[src/rtl/l4_decode_ctl_if.sv]
// Command/decoder bundle between the two requesters and l4_decode_ctl.
// master = requester side, slave = the sequencer.
interface l4_decode_ctl_if #(parameter int DEC_INBITS = 4);
    logic                  req0, req1;
    logic [1:0]            op0, op1;
    logic [DEC_INBITS-1:0] rlo0, rhi0, clo0, chi0;
    logic [DEC_INBITS-1:0] rlo1, rhi1, clo1, chi1;
    logic                  gnt0, gnt1;
    logic                  done0, done1;
    logic                  busy;
    logic [2:0]            row_sel_range, col_sel_range;
    logic [DEC_INBITS-1:0] row_lower, row_upper, col_lower, col_upper;
    logic                  dec_valid;
    logic [DEC_INBITS-1:0] dec_row;

    modport master (
        output req0, req1, op0, op1,
        output rlo0, rhi0, clo0, chi0, rlo1, rhi1, clo1, chi1,
        input  gnt0, gnt1, done0, done1, busy,
        input  row_sel_range, col_sel_range,
        input  row_lower, row_upper, col_lower, col_upper,
        input  dec_valid, dec_row
    );

    modport slave (
        input  req0, req1, op0, op1,
        input  rlo0, rhi0, clo0, chi0, rlo1, rhi1, clo1, chi1,
        output gnt0, gnt1, done0, done1, busy,
        output row_sel_range, col_sel_range,
        output row_lower, row_upper, col_lower, col_upper,
        output dec_valid, dec_row
    );
endinterface

[src/rtl/l4_decode_ctl.sv]
// Round-robin sequencer for the L4 row/column decoder pair.
// Optional macro L4_SWEEP_EN builds the multi-step row sweep for op 10.

module l4_bound_norm #(parameter int W = 4) (
    input  logic [W-1:0] lo,
    input  logic [W-1:0] hi,
    output logic [W-1:0] n_lo,
    output logic [W-1:0] n_hi
);
    assign n_lo = (lo > hi) ? hi : lo;
    assign n_hi = (lo > hi) ? lo : hi;
endmodule

module l4_decode_ctl #(parameter int DEC_INBITS = 4) (
    input  logic            clk,
    input  logic            reset,
    l4_decode_ctl_if.slave  bus
);
    localparam int W = DEC_INBITS;
    localparam int NUM_REQ = 2;
    localparam logic [W-1:0] ONE = W'(1);

    localparam logic [1:0] OP_CELL  = 2'b00;
    localparam logic [1:0] OP_RECT  = 2'b01;
    localparam logic [1:0] OP_SWEEP = 2'b10;
    localparam logic [1:0] OP_ALL   = 2'b11;

    localparam logic [2:0] SEL_DIS = 3'b000;
    localparam logic [2:0] SEL_LOW = 3'b001;
    localparam logic [2:0] SEL_RNG = 3'b011;
    localparam logic [2:0] SEL_ALL = 3'b100;

    typedef enum logic [1:0] {IDLE, DRIVE, SETTLE} state_t;

    typedef struct packed {
        logic [1:0]   op;
        logic [W-1:0] rlo;
        logic [W-1:0] rhi;
        logic [W-1:0] clo;
        logic [W-1:0] chi;
    } cmd_t;

    logic [NUM_REQ-1:0][1:0]   op_v;
    logic [NUM_REQ-1:0][W-1:0] rlo_v, rhi_v, clo_v, chi_v;
    logic [NUM_REQ-1:0][W-1:0] rlo_n, rhi_n, clo_n, chi_n;
    cmd_t                      cand [NUM_REQ];

    assign op_v  = {bus.op1,  bus.op0};
    assign rlo_v = {bus.rlo1, bus.rlo0};
    assign rhi_v = {bus.rhi1, bus.rhi0};
    assign clo_v = {bus.clo1, bus.clo0};
    assign chi_v = {bus.chi1, bus.chi0};

    // Bounds are normalised before capture so the decoder always sees lower <= upper.
    for (genvar g = 0; g < NUM_REQ; g++) begin : g_req
        l4_bound_norm #(.W(W)) u_row_norm (
            .lo(rlo_v[g]), .hi(rhi_v[g]), .n_lo(rlo_n[g]), .n_hi(rhi_n[g])
        );
        l4_bound_norm #(.W(W)) u_col_norm (
            .lo(clo_v[g]), .hi(chi_v[g]), .n_lo(clo_n[g]), .n_hi(chi_n[g])
        );
        assign cand[g] = '{op: op_v[g], rlo: rlo_n[g], rhi: rhi_n[g],
                           clo: clo_n[g], chi: chi_n[g]};
    end

    state_t       state;
    cmd_t         cmd;
    logic [W-1:0] cur;
    logic         owner;
    logic         last_gnt;

    logic [1:0]   gnt_q, done_q;
    logic         busy_q, dec_valid_q;
    logic [W-1:0] dec_row_q;
    logic [2:0]   row_sel_q, col_sel_q;
    logic [W-1:0] row_lo_q, row_hi_q, col_lo_q, col_hi_q;

    // Contention goes to whoever did not win last time; last_gnt resets to 1.
    logic req_any, win;
    assign req_any = bus.req0 | bus.req1;
    assign win     = (bus.req0 & bus.req1) ? ~last_gnt : bus.req1;

    logic last_step;
`ifdef L4_SWEEP_EN
    assign last_step = (cmd.op != OP_SWEEP) || (cur == cmd.rhi);
`else
    assign last_step = 1'b1;
`endif

    // Decoder settings for the step about to be driven: the first step while
    // granting from IDLE, the following sweep row while in DRIVE.
    cmd_t         src;
    logic [2:0]   n_row_sel, n_col_sel;
    logic [W-1:0] n_row_lo, n_row_hi, n_col_lo, n_col_hi;

    always_comb begin
        src       = (state == IDLE) ? cand[win] : cmd;
        n_row_sel = SEL_DIS;
        n_col_sel = SEL_DIS;
        n_row_lo  = '0;
        n_row_hi  = '0;
        n_col_lo  = '0;
        n_col_hi  = '0;
        case (src.op)
            OP_CELL: begin
                n_row_sel = SEL_LOW;
                n_row_lo  = src.rlo;
                n_col_sel = SEL_LOW;
                n_col_lo  = src.clo;
            end
            OP_ALL: begin
                n_row_sel = SEL_ALL;
                n_col_sel = SEL_ALL;
            end
`ifdef L4_SWEEP_EN
            OP_SWEEP: begin
                n_row_sel = SEL_LOW;
                n_row_lo  = (state == IDLE) ? src.rlo : cur + ONE;
                n_col_sel = SEL_RNG;
                n_col_lo  = src.clo;
                n_col_hi  = src.chi;
            end
`endif
            default: begin
                n_row_sel = SEL_RNG;
                n_row_lo  = src.rlo;
                n_row_hi  = src.rhi;
                n_col_sel = SEL_RNG;
                n_col_lo  = src.clo;
                n_col_hi  = src.chi;
            end
        endcase
    end

    always_ff @(posedge clk) begin
        if (reset) begin
            state       <= IDLE;
            cmd         <= '0;
            cur         <= '0;
            owner       <= 1'b0;
            last_gnt    <= 1'b1;
            gnt_q       <= '0;
            done_q      <= '0;
            busy_q      <= 1'b0;
            dec_valid_q <= 1'b0;
            dec_row_q   <= '0;
            row_sel_q   <= SEL_DIS;
            col_sel_q   <= SEL_DIS;
            row_lo_q    <= '0;
            row_hi_q    <= '0;
            col_lo_q    <= '0;
            col_hi_q    <= '0;
        end else begin
            gnt_q       <= '0;
            done_q      <= '0;
            dec_valid_q <= (state == DRIVE);
            dec_row_q   <= cur;
            case (state)
                IDLE: begin
                    if (req_any) begin
                        state      <= DRIVE;
                        cmd        <= cand[win];
                        cur        <= cand[win].rlo;
                        owner      <= win;
                        last_gnt   <= win;
                        gnt_q[win] <= 1'b1;
                        busy_q     <= 1'b1;
                        row_sel_q  <= n_row_sel;
                        col_sel_q  <= n_col_sel;
                        row_lo_q   <= n_row_lo;
                        row_hi_q   <= n_row_hi;
                        col_lo_q   <= n_col_lo;
                        col_hi_q   <= n_col_hi;
                    end
                end
                DRIVE: begin
                    if (last_step) begin
                        state         <= SETTLE;
                        done_q[owner] <= 1'b1;
                        row_sel_q     <= SEL_DIS;
                        col_sel_q     <= SEL_DIS;
                    end else begin
                        // cur == rhi ends the sweep, so cur never wraps past the top row.
                        cur       <= cur + ONE;
                        row_sel_q <= n_row_sel;
                        col_sel_q <= n_col_sel;
                        row_lo_q  <= n_row_lo;
                        row_hi_q  <= n_row_hi;
                        col_lo_q  <= n_col_lo;
                        col_hi_q  <= n_col_hi;
                    end
                end
                SETTLE: begin
                    state  <= IDLE;
                    busy_q <= 1'b0;
                end
                default: state <= IDLE;
            endcase
        end
    end

    assign bus.gnt0          = gnt_q[0];
    assign bus.gnt1          = gnt_q[1];
    assign bus.done0         = done_q[0];
    assign bus.done1         = done_q[1];
    assign bus.busy          = busy_q;
    assign bus.row_sel_range = row_sel_q;
    assign bus.col_sel_range = col_sel_q;
    assign bus.row_lower     = row_lo_q;
    assign bus.row_upper     = row_hi_q;
    assign bus.col_lower     = col_lo_q;
    assign bus.col_upper     = col_hi_q;
    assign bus.dec_valid     = dec_valid_q;
    assign bus.dec_row       = dec_row_q;
endmodule

[src/flat_wrapper.sv]
// flat-port wrapper written by rule: the top's interface ports become plain ports
module l4_decode_ctl_flat 
#(parameter int DEC_INBITS = 4)
  (clk, reset, bus_req0, bus_req1, bus_op0, bus_op1, bus_rlo0, bus_rhi0, bus_clo0, bus_chi0, bus_rlo1, bus_rhi1, bus_clo1, bus_chi1, bus_gnt0, bus_gnt1, bus_done0, bus_done1, bus_busy, bus_row_sel_range, bus_col_sel_range, bus_row_lower, bus_row_upper, bus_col_lower, bus_col_upper, bus_dec_valid, bus_dec_row);
  l4_decode_ctl_if #(.DEC_INBITS(DEC_INBITS)) bus_i ();
  input  logic clk;
  input  logic reset;
  input wire logic [$bits(bus_i.req0)-1:0] bus_req0;
  input wire logic [$bits(bus_i.req1)-1:0] bus_req1;
  input wire logic [$bits(bus_i.op0)-1:0] bus_op0;
  input wire logic [$bits(bus_i.op1)-1:0] bus_op1;
  input wire logic [$bits(bus_i.rlo0)-1:0] bus_rlo0;
  input wire logic [$bits(bus_i.rhi0)-1:0] bus_rhi0;
  input wire logic [$bits(bus_i.clo0)-1:0] bus_clo0;
  input wire logic [$bits(bus_i.chi0)-1:0] bus_chi0;
  input wire logic [$bits(bus_i.rlo1)-1:0] bus_rlo1;
  input wire logic [$bits(bus_i.rhi1)-1:0] bus_rhi1;
  input wire logic [$bits(bus_i.clo1)-1:0] bus_clo1;
  input wire logic [$bits(bus_i.chi1)-1:0] bus_chi1;
  output wire logic [$bits(bus_i.gnt0)-1:0] bus_gnt0;
  output wire logic [$bits(bus_i.gnt1)-1:0] bus_gnt1;
  output wire logic [$bits(bus_i.done0)-1:0] bus_done0;
  output wire logic [$bits(bus_i.done1)-1:0] bus_done1;
  output wire logic [$bits(bus_i.busy)-1:0] bus_busy;
  output wire logic [$bits(bus_i.row_sel_range)-1:0] bus_row_sel_range;
  output wire logic [$bits(bus_i.col_sel_range)-1:0] bus_col_sel_range;
  output wire logic [$bits(bus_i.row_lower)-1:0] bus_row_lower;
  output wire logic [$bits(bus_i.row_upper)-1:0] bus_row_upper;
  output wire logic [$bits(bus_i.col_lower)-1:0] bus_col_lower;
  output wire logic [$bits(bus_i.col_upper)-1:0] bus_col_upper;
  output wire logic [$bits(bus_i.dec_valid)-1:0] bus_dec_valid;
  output wire logic [$bits(bus_i.dec_row)-1:0] bus_dec_row;
  assign bus_i.req0 = bus_req0;
  assign bus_i.req1 = bus_req1;
  assign bus_i.op0 = bus_op0;
  assign bus_i.op1 = bus_op1;
  assign bus_i.rlo0 = bus_rlo0;
  assign bus_i.rhi0 = bus_rhi0;
  assign bus_i.clo0 = bus_clo0;
  assign bus_i.chi0 = bus_chi0;
  assign bus_i.rlo1 = bus_rlo1;
  assign bus_i.rhi1 = bus_rhi1;
  assign bus_i.clo1 = bus_clo1;
  assign bus_i.chi1 = bus_chi1;
  assign bus_gnt0 = bus_i.gnt0;
  assign bus_gnt1 = bus_i.gnt1;
  assign bus_done0 = bus_i.done0;
  assign bus_done1 = bus_i.done1;
  assign bus_busy = bus_i.busy;
  assign bus_row_sel_range = bus_i.row_sel_range;
  assign bus_col_sel_range = bus_i.col_sel_range;
  assign bus_row_lower = bus_i.row_lower;
  assign bus_row_upper = bus_i.row_upper;
  assign bus_col_lower = bus_i.col_lower;
  assign bus_col_upper = bus_i.col_upper;
  assign bus_dec_valid = bus_i.dec_valid;
  assign bus_dec_row = bus_i.dec_row;
  l4_decode_ctl #(.DEC_INBITS(DEC_INBITS)) u_core (.clk(clk), .reset(reset), .bus(bus_i));
endmodule
[config.mk]
export PLATFORM = ihp-sg13g2
export DESIGN_NAME = l4_decode_ctl_flat
export DESIGN_NICKNAME = d
export VERILOG_FILES = /design/src/rtl/l4_decode_ctl_if.sv /design/src/rtl/l4_decode_ctl.sv /design/src/flat_wrapper.sv
export SDC_FILE = /design/constraint.sdc
export NUM_CORES = 1
export LEC_CHECK = 0
export ABC_CLOCK_PERIOD_IN_PS = 1200
export BUFFER_PORTS_ARGS = -buffer_cell sg13g2_buf_2
export CORE_MARGIN = 20
export CORE_UTILIZATION = 35
export CTS_BUF_LIST = sg13g2_buf_8
export CTS_CLUSTER_DIAMETER = 50
export CTS_CLUSTER_SIZE = 8
export DETAILED_ROUTE_END_ITERATION = 10
export MAX_ROUTING_LAYER = Metal4
export PLACE_DENSITY = 0.6
export SYNTH_ARGS = -nofsm -noshare
export SYNTH_HDL_FRONTEND = slang
export SYNTH_SLANG_ARGS = --single-unit
[constraint.sdc]
create_clock -name clk -period 1.2 [get_ports clk]
set_input_delay 0.24 -clock clk [delete_from_list [all_inputs] [get_ports clk]]
set_output_delay 0.24 -clock clk [all_outputs]
set_load 0.01 [all_outputs]
==> results.yml, run 1 <==
synth:
  yosysSeqAreaShare: 0.393
  netlist_top_cells_area: "dfrbpq_1 39%, o21ai_1 6.9%, nand2_1 6.1%"
  synth_top_area_cell: "dfrbpq_1"
  synth_ff_type: "dfrbpq_1"
  synthesis.instances: 358
  synth_seq_cells: 39
  synth.top_cell.area_share: 0.393
  ys_warn_count: 1
  synth.cell_area_um2: 4870
  avgSynthCellArea_um2: 13.6
  yosysUniqueCellTypes: 32
cells_and_area:
  syn_to_final_growth_pct: 31.7
  regArea_um2: 1910
  final_common_cell: "buf_2"
  multi_input_area_um2: 2640
  antennaDiodeCount: 0
  final_cell_mix: "79 x buf_2, 49 x buf_1, 41 x nand2_1"
  fin_nets: 563
  drive_gt1_frac: 0.195
  fin_util: 0.480
  fillers: 851
  final_cells: 522
  final_area_um2: 6410
critical_path:
  critPathLaunchType: "primary input"
  regToRegStartpoint: "u_core.state[1]$_SDFFE_PP0P_"
  crit_path_max_incr_delay_ps: 180
  required_ps: 1220
  r2r_cells: 7
  critPathCaptureType: "register"
  crit_slowest_cell: "mux2_1"
  critPathKind: "primary input to register"
  path_cells: "buf_2, nand2b_1, a221oi_1, a21oi_1, nand2_1, mux2_1, a221oi_1"
  critical_path_peak_fanout: 3
  cpMostUsedCell: "a221oi_1"
  reg2reg_setup_slack_ps: 120
  worstReg2RegEnd: "u_core.bus.col_upper[1]$_SDFFE_PP0P_"
  arrival_ps: 1120
sta:
  drv_fanout: 0
  relSlewSlack: 0.916
  max_freq_mhz: 911
  period_share: 0.914
  period_minus_slack_ps: 1100
  setup_viol: 0
  fin_skew_ps: 2.92
  hold_viol: 0
  tightest_slew_ps: 212
  slew_viol_final: 0
  grt_setup_unrepaired: "false"
run:
  drv_cap: 0
cts:
  cts-root-buf: "buf_8"
  path_clk_slew_ps: 30
  cts_resized: 0
  clk_latency_ps: 170
  htreeDepth: 3
  postCtsSetupBuffers: 0
  clockBufferDepth: 2
  cts-buffers-inserted: 9
  cts_hold_buf: 0
  cts_tree: "built"
  cts_sinks: 39
place:
  hpwlAfterDp_mm: 9.89
  io_buffers: 71
  dpl_cell_area_um2: 6190
  dp.cells: 512
  gp_congestion: 0.673
global_routing:
  first_global_vias: 3050
  antenna_found_initial: 0
  grt_pass1_wl_mm: 18.5
  grt_max_degree: 9
  grt_util_all_layers: 0.0921
  grt_overflow: 0
worst_hold_path:
  min-delay-path-class: "register to register"
  holdPathStages: 1
  min_to: "u_core.done_q[0]$_SDFF_PP0_"
  min_from: "u_core.owner$_SDFFE_PP0P_"
detailed_routing:
  drtIter0Drc: 148
  dr.pass1.iters: 5
  ant_nets: 0
  drc: 0
  vias_per_cell: 5.50
  wl_mm: 11.7
  vias: 2872
  wl_per_cell_um: 22.5
floorplan:
  die_area_um2: 24900
  top_level_ports: 72
  num_rows: 30
  dieWidth_um: 158
  num_tap_cells: 0
  start_util: 0.365
  core-area_um2: 13300
  die_height_um: 158
power_and_ir_drop:
  p_leak_nw: 458
  ir_drop_uv: 11100
  powerDensity_nw_per_um2: 545
status:
  status: "finished clean"
worst max-delay path: cells and delay by family:
family	cells	cell delay [ps]
buffers and inverters	1	60
and+or+nand+nor	2	210
muxes	1	180
AOI/OAI and AO/OA	3	430
where the power goes:
group | switching (mW) | internal, mW
Clock | 0.334 | 0.552
Sequential | 0.0329 | 1.90
Combinational | 0.366 | 0.308
Total | 0.733 | 2.76
cell usage after synthesis, types with 11 or more instances:
cell      count
buf_1        11
a21oi_1      29
nor2_1       27
mux2_1       12
dfrbpq_1     39
inv_1        24
nand2b_1     19
nor3_1       12
a221oi_1     16
o21ai_1      37
nor2b_1      21
nand3_1      17
nand2_1      41
metrics by stage:
step	setup TNS (ps)	hold slack [ps]	power, mW	setup WS [ps]
after floorplan	0	237	2.31	71.2
after global placement	0	255	2.61	6.71
after detailed placement	-171	258	2.62	-45.7
after CTS	0	266	3.52	119
after global routing	0	279	3.64	19.3
final	0	263	3.49	103
state kept, by name (all words and copies together), names as in the netlist:
name	flops
u_core.last_gnt	1
u_core.bus.col_upper	4
u_core.bus.dec_valid	1
u_core.done_q	2
u_core.owner	1
u_core.bus.busy	1
u_core.state	2
u_core.bus.row_upper	4
u_core.bus.col_lower	4
u_core.bus.dec_row	4
u_core.bus.row_lower	4
u_core.bus.col_sel_range	3
u_core.gnt_q	2
u_core.cmd	6
worst max path at each step:
stage                                      start                                    to  slack [ps]  depth (start not counted)
floorplan                            bus_clo0[0]  u_core.bus.col_lower[0]$_SDFFE_PP0P_          70                          6
global placement                     bus_rhi1[0]  u_core.bus.row_upper[1]$_SDFFE_PP0P_           7                          8
detailed placement                   bus_clo0[0]  u_core.bus.col_lower[0]$_SDFFE_PP0P_         -50                          7
CTS                 u_core.last_gnt$_SDFFE_PP1P_  u_core.bus.col_lower[3]$_SDFFE_PP0P_         120                          8
global route        u_core.state[1]$_SDFFE_PP0P_  u_core.bus.col_upper[1]$_SDFFE_PP0P_          20                          7
finish                               bus_clo0[0]  u_core.bus.col_lower[0]$_SDFFE_PP0P_         100                          7
metal layers:
metal   global-route usage  wire, um
Metal4                   0       315
Metal3               0.109      5440
Metal2               0.162      5970
Metal5                   -         0
cell families (layout without fill, tap and decap cells):
kind of cell / Yosys count / after routing / share of synthesized area
multiplexers: 12 / 12 / 0.0447
flip-flops: 39 / 39 / 0.393
other: 1 / 39 / 0.00149
AND/OR/NAND/NOR: 167 / 167 / 0.296
XOR/XNOR: 2 / 2 / 0.00597
AO/OA/AOI/OAI: 92 / 92 / 0.195
buffers and inverters: 45 / 171 / 0.0634
final cells by class:
cell class / count / area share
Multi-Input combinational cell: 273 / 0.412
Clock inverter: 1 / 0.000850
Clock buffer: 9 / 0.0331
Timing Repair Buffer: 134 / 0.187
Inverter: 27 / 0.0249
Tie cell: 39 / 0.0442
Sequential cell: 39 / 0.298
Note: power is estimated with default switching activity, not from simulation.
==> inputs of run 2 (changes only) <==
--- a/config.mk
+++ b/config.mk
@@ -17,4 +17,5 @@
 export PLACE_DENSITY = 0.6
 export SYNTH_ARGS = -nofsm -noshare
 export SYNTH_HDL_FRONTEND = slang
+export SYNTH_HIERARCHICAL = 1
 export SYNTH_SLANG_ARGS = --single-unit
==> results.yml, run 2 <==
status:
  status: "finished clean"
cts:
  cts_sinks: 37
  cts-buffers-inserted: 9
  path_clk_slew_ps: 30
  cts_resized: 0
  cts_hold_buf: 0
  clockBufferDepth: 2
  clk_latency_ps: 170
  cts_tree: "built"
  postCtsSetupBuffers: 0
  cts-root-buf: "buf_8"
  htreeDepth: 3
cells_and_area:
  final_cells: 468
  final_common_cell: "buf_2"
  syn_to_final_growth_pct: 24.9
  final_cell_mix: "74 x buf_2, 42 x nand2_1, 42 x a21oi_1"
  fin_nets: 507
  drive_gt1_frac: 0.190
  antennaDiodeCount: 0
global_routing:
  grt_overflow: 0
  grt_util_all_layers: 0.0887
  grt_pass1_wl_mm: 17.1
  antenna_found_initial: 0
  first_global_vias: 2724
  grt_max_degree: 9
sta:
  max_freq_mhz: 931
  slew_viol_final: 0
  grt_setup_unrepaired: "false"
  hold_viol: 0
  setup_viol: 0
  period_minus_slack_ps: 1070
  fin_skew_ps: 3.48
  drv_fanout: 0
  relSlewSlack: 0.892
  period_share: 0.895
  tightest_slew_ps: 270
  setup_slack_ps: 126
worst_hold_path:
  min-delay-path-class: "register to register"
  min_from: "u_core/owner$_SDFFE_PP0P_"
  min_to: "u_core/done_q[0]$_SDFF_PP0_"
  holdPathStages: 1
floorplan:
  num_tap_cells: 0
  top_level_ports: 72
  die_height_um: 155
  core-area_um2: 12600
  start_util: 0.368
  dieWidth_um: 155
  die_area_um2: 24000
  num_rows: 29
critical_path:
  arrival_ps: 1120
  worstReg2RegEnd: "u_core/bus.row_upper[3]$_SDFFE_PP0P_"
  r2r_cells: 6
  reg2reg_setup_slack_ps: 180
  required_ps: 1250
  critPathKind: "primary input to register"
  critPathCaptureType: "register"
  critPathLaunchType: "primary input"
  startpoint: "bus_clo0[3]"
  critical_path_peak_fanout: 5
  regToRegStartpoint: "u_core/state[1]$_SDFFE_PP0P_"
synth:
  synth_mux_area_frac: 0.00392
  yosysUniqueCellTypes: 33
  ys_warn_count: 8
  yosysSeqAreaShare: 0.392
  synth_compound_area_frac: 0.218
  synthesis.instances: 344
  synth.cell_area_um2: 4620
  synth_top_area_cell: "dfrbpq_1"
  synth.top_cell.area_share: 0.392
  synth-xor-area-share: 0.0314
  synth_simple_gate_area_frac: 0.275
  synth_comb_area_leader: "simple AND/OR/NAND/NOR gates"
  synth_seq_cells: 37
  synth_common_cells: "42 x a21oi_1, 42 x nand2_1, 37 x dfrbpq_1"
  avgSynthCellArea_um2: 13.4
  synth_ff_type: "dfrbpq_1"
  netlist_top_cells_area: "dfrbpq_1 39%, a21oi_1 8.2%, o21ai_1 6.7%"
place:
  hpwlAfterDp_mm: 9.09
  dp.cells: 456
  gp_congestion: 0.640
  dp_slack_ps: -16.4
  io_buffers: 71
detailed_routing:
  drtIter0Drc: 150
  ant_nets: 0
  wl_per_cell_um: 23.5
  drc: 0
  vias_per_cell: 5.69
  vias: 2663
  dr.pass1.iters: 6
  wl_mm: 11.0
power_and_ir_drop:
  ir_drop_uv: 17000
  powerDensity_nw_per_um2: 576
  p_leak_nw: 445
run:
  drv_cap: 0
## run 2: per-layer routing
| metal | global-route usage | part of all wire | wire (um) | vias to the layer above |
|---|---|---|---|---|
| Metal5 | - | 0 | 0 | - |
| Metal4 | 0 | 0.015 | 170 | 0 |
| Metal3 | 0.0990 | 0.44 | 4840 | 47 |
| Metal2 | 0.164 | 0.54 | 5990 | 1186 |
| Metal1 | - | - | - | 1430 |
## run 2: worst max path at each step
stage | endpoint | cells past startpoint
after floorplan | u_core/cur[0]$_SDFFE_PP0P_ | 7
after CTS | u_core/bus.col_upper[0]$_SDFFE_PP0P_ | 7
after detailed placement | u_core/bus.col_upper[0]$_SDFFE_PP0P_ | 7
final | u_core/bus.col_upper[0]$_SDFFE_PP0P_ | 7
after global placement | u_core/bus.col_upper[0]$_SDFFE_PP0P_ | 7
after global routing | u_core/bus.col_upper[0]$_SDFFE_PP0P_ | 7
## run 2: where the power goes
part | internal, mW | switching, mW
logic | 0.247 | 0.345
clock network | 0.557 | 0.333
registers | 1.81 | 0.0393
## run 2: critical path: stages
cell and delay [ps]:
buf_2 80, xnor2_1 140, nand4_1 190, nand3_1 90
a22oi_1 80, a221oi_1 210, nor3_1 80
## run 2: area by class of cell
cell class,instances,area (um2)
clock buffer,9,212
clock inverter,3,16.3
fill,813,6800
inverter,29,160
multi-input combinational,255,2450
sequential,37,1810
tie,37,269
timing repair buffer,98,862
## run 2: cell families after synthesis
logic type	count (synthesis)
and+or+nand+nor	142
AOI/OAI and AO/OA	102
buffers and inverters	51
DFF	37
xor gates and xnor gates	10
muxes	1
other	1
## run 2: per-stage QoR
| step | hold WS, ps | area (um2) | setup TNS (ps) | power, mW | util |
|---|---|---|---|---|---|
| after floorplan | 237 | 4890 | 0 | 2.21 | - |
| after global placement | 258 | 5550 | -0.357 | 2.44 | 0.441 |
| after detailed placement | 263 | 5550 | -16.4 | 2.45 | 0.441 |
| after CTS | 271 | 5780 | 0 | 3.35 | 0.459 |
| after global routing | 288 | 5780 | 0 | 3.48 | 0.459 |
| final | 274 | 5780 | 0 | 3.33 | 0.459 |
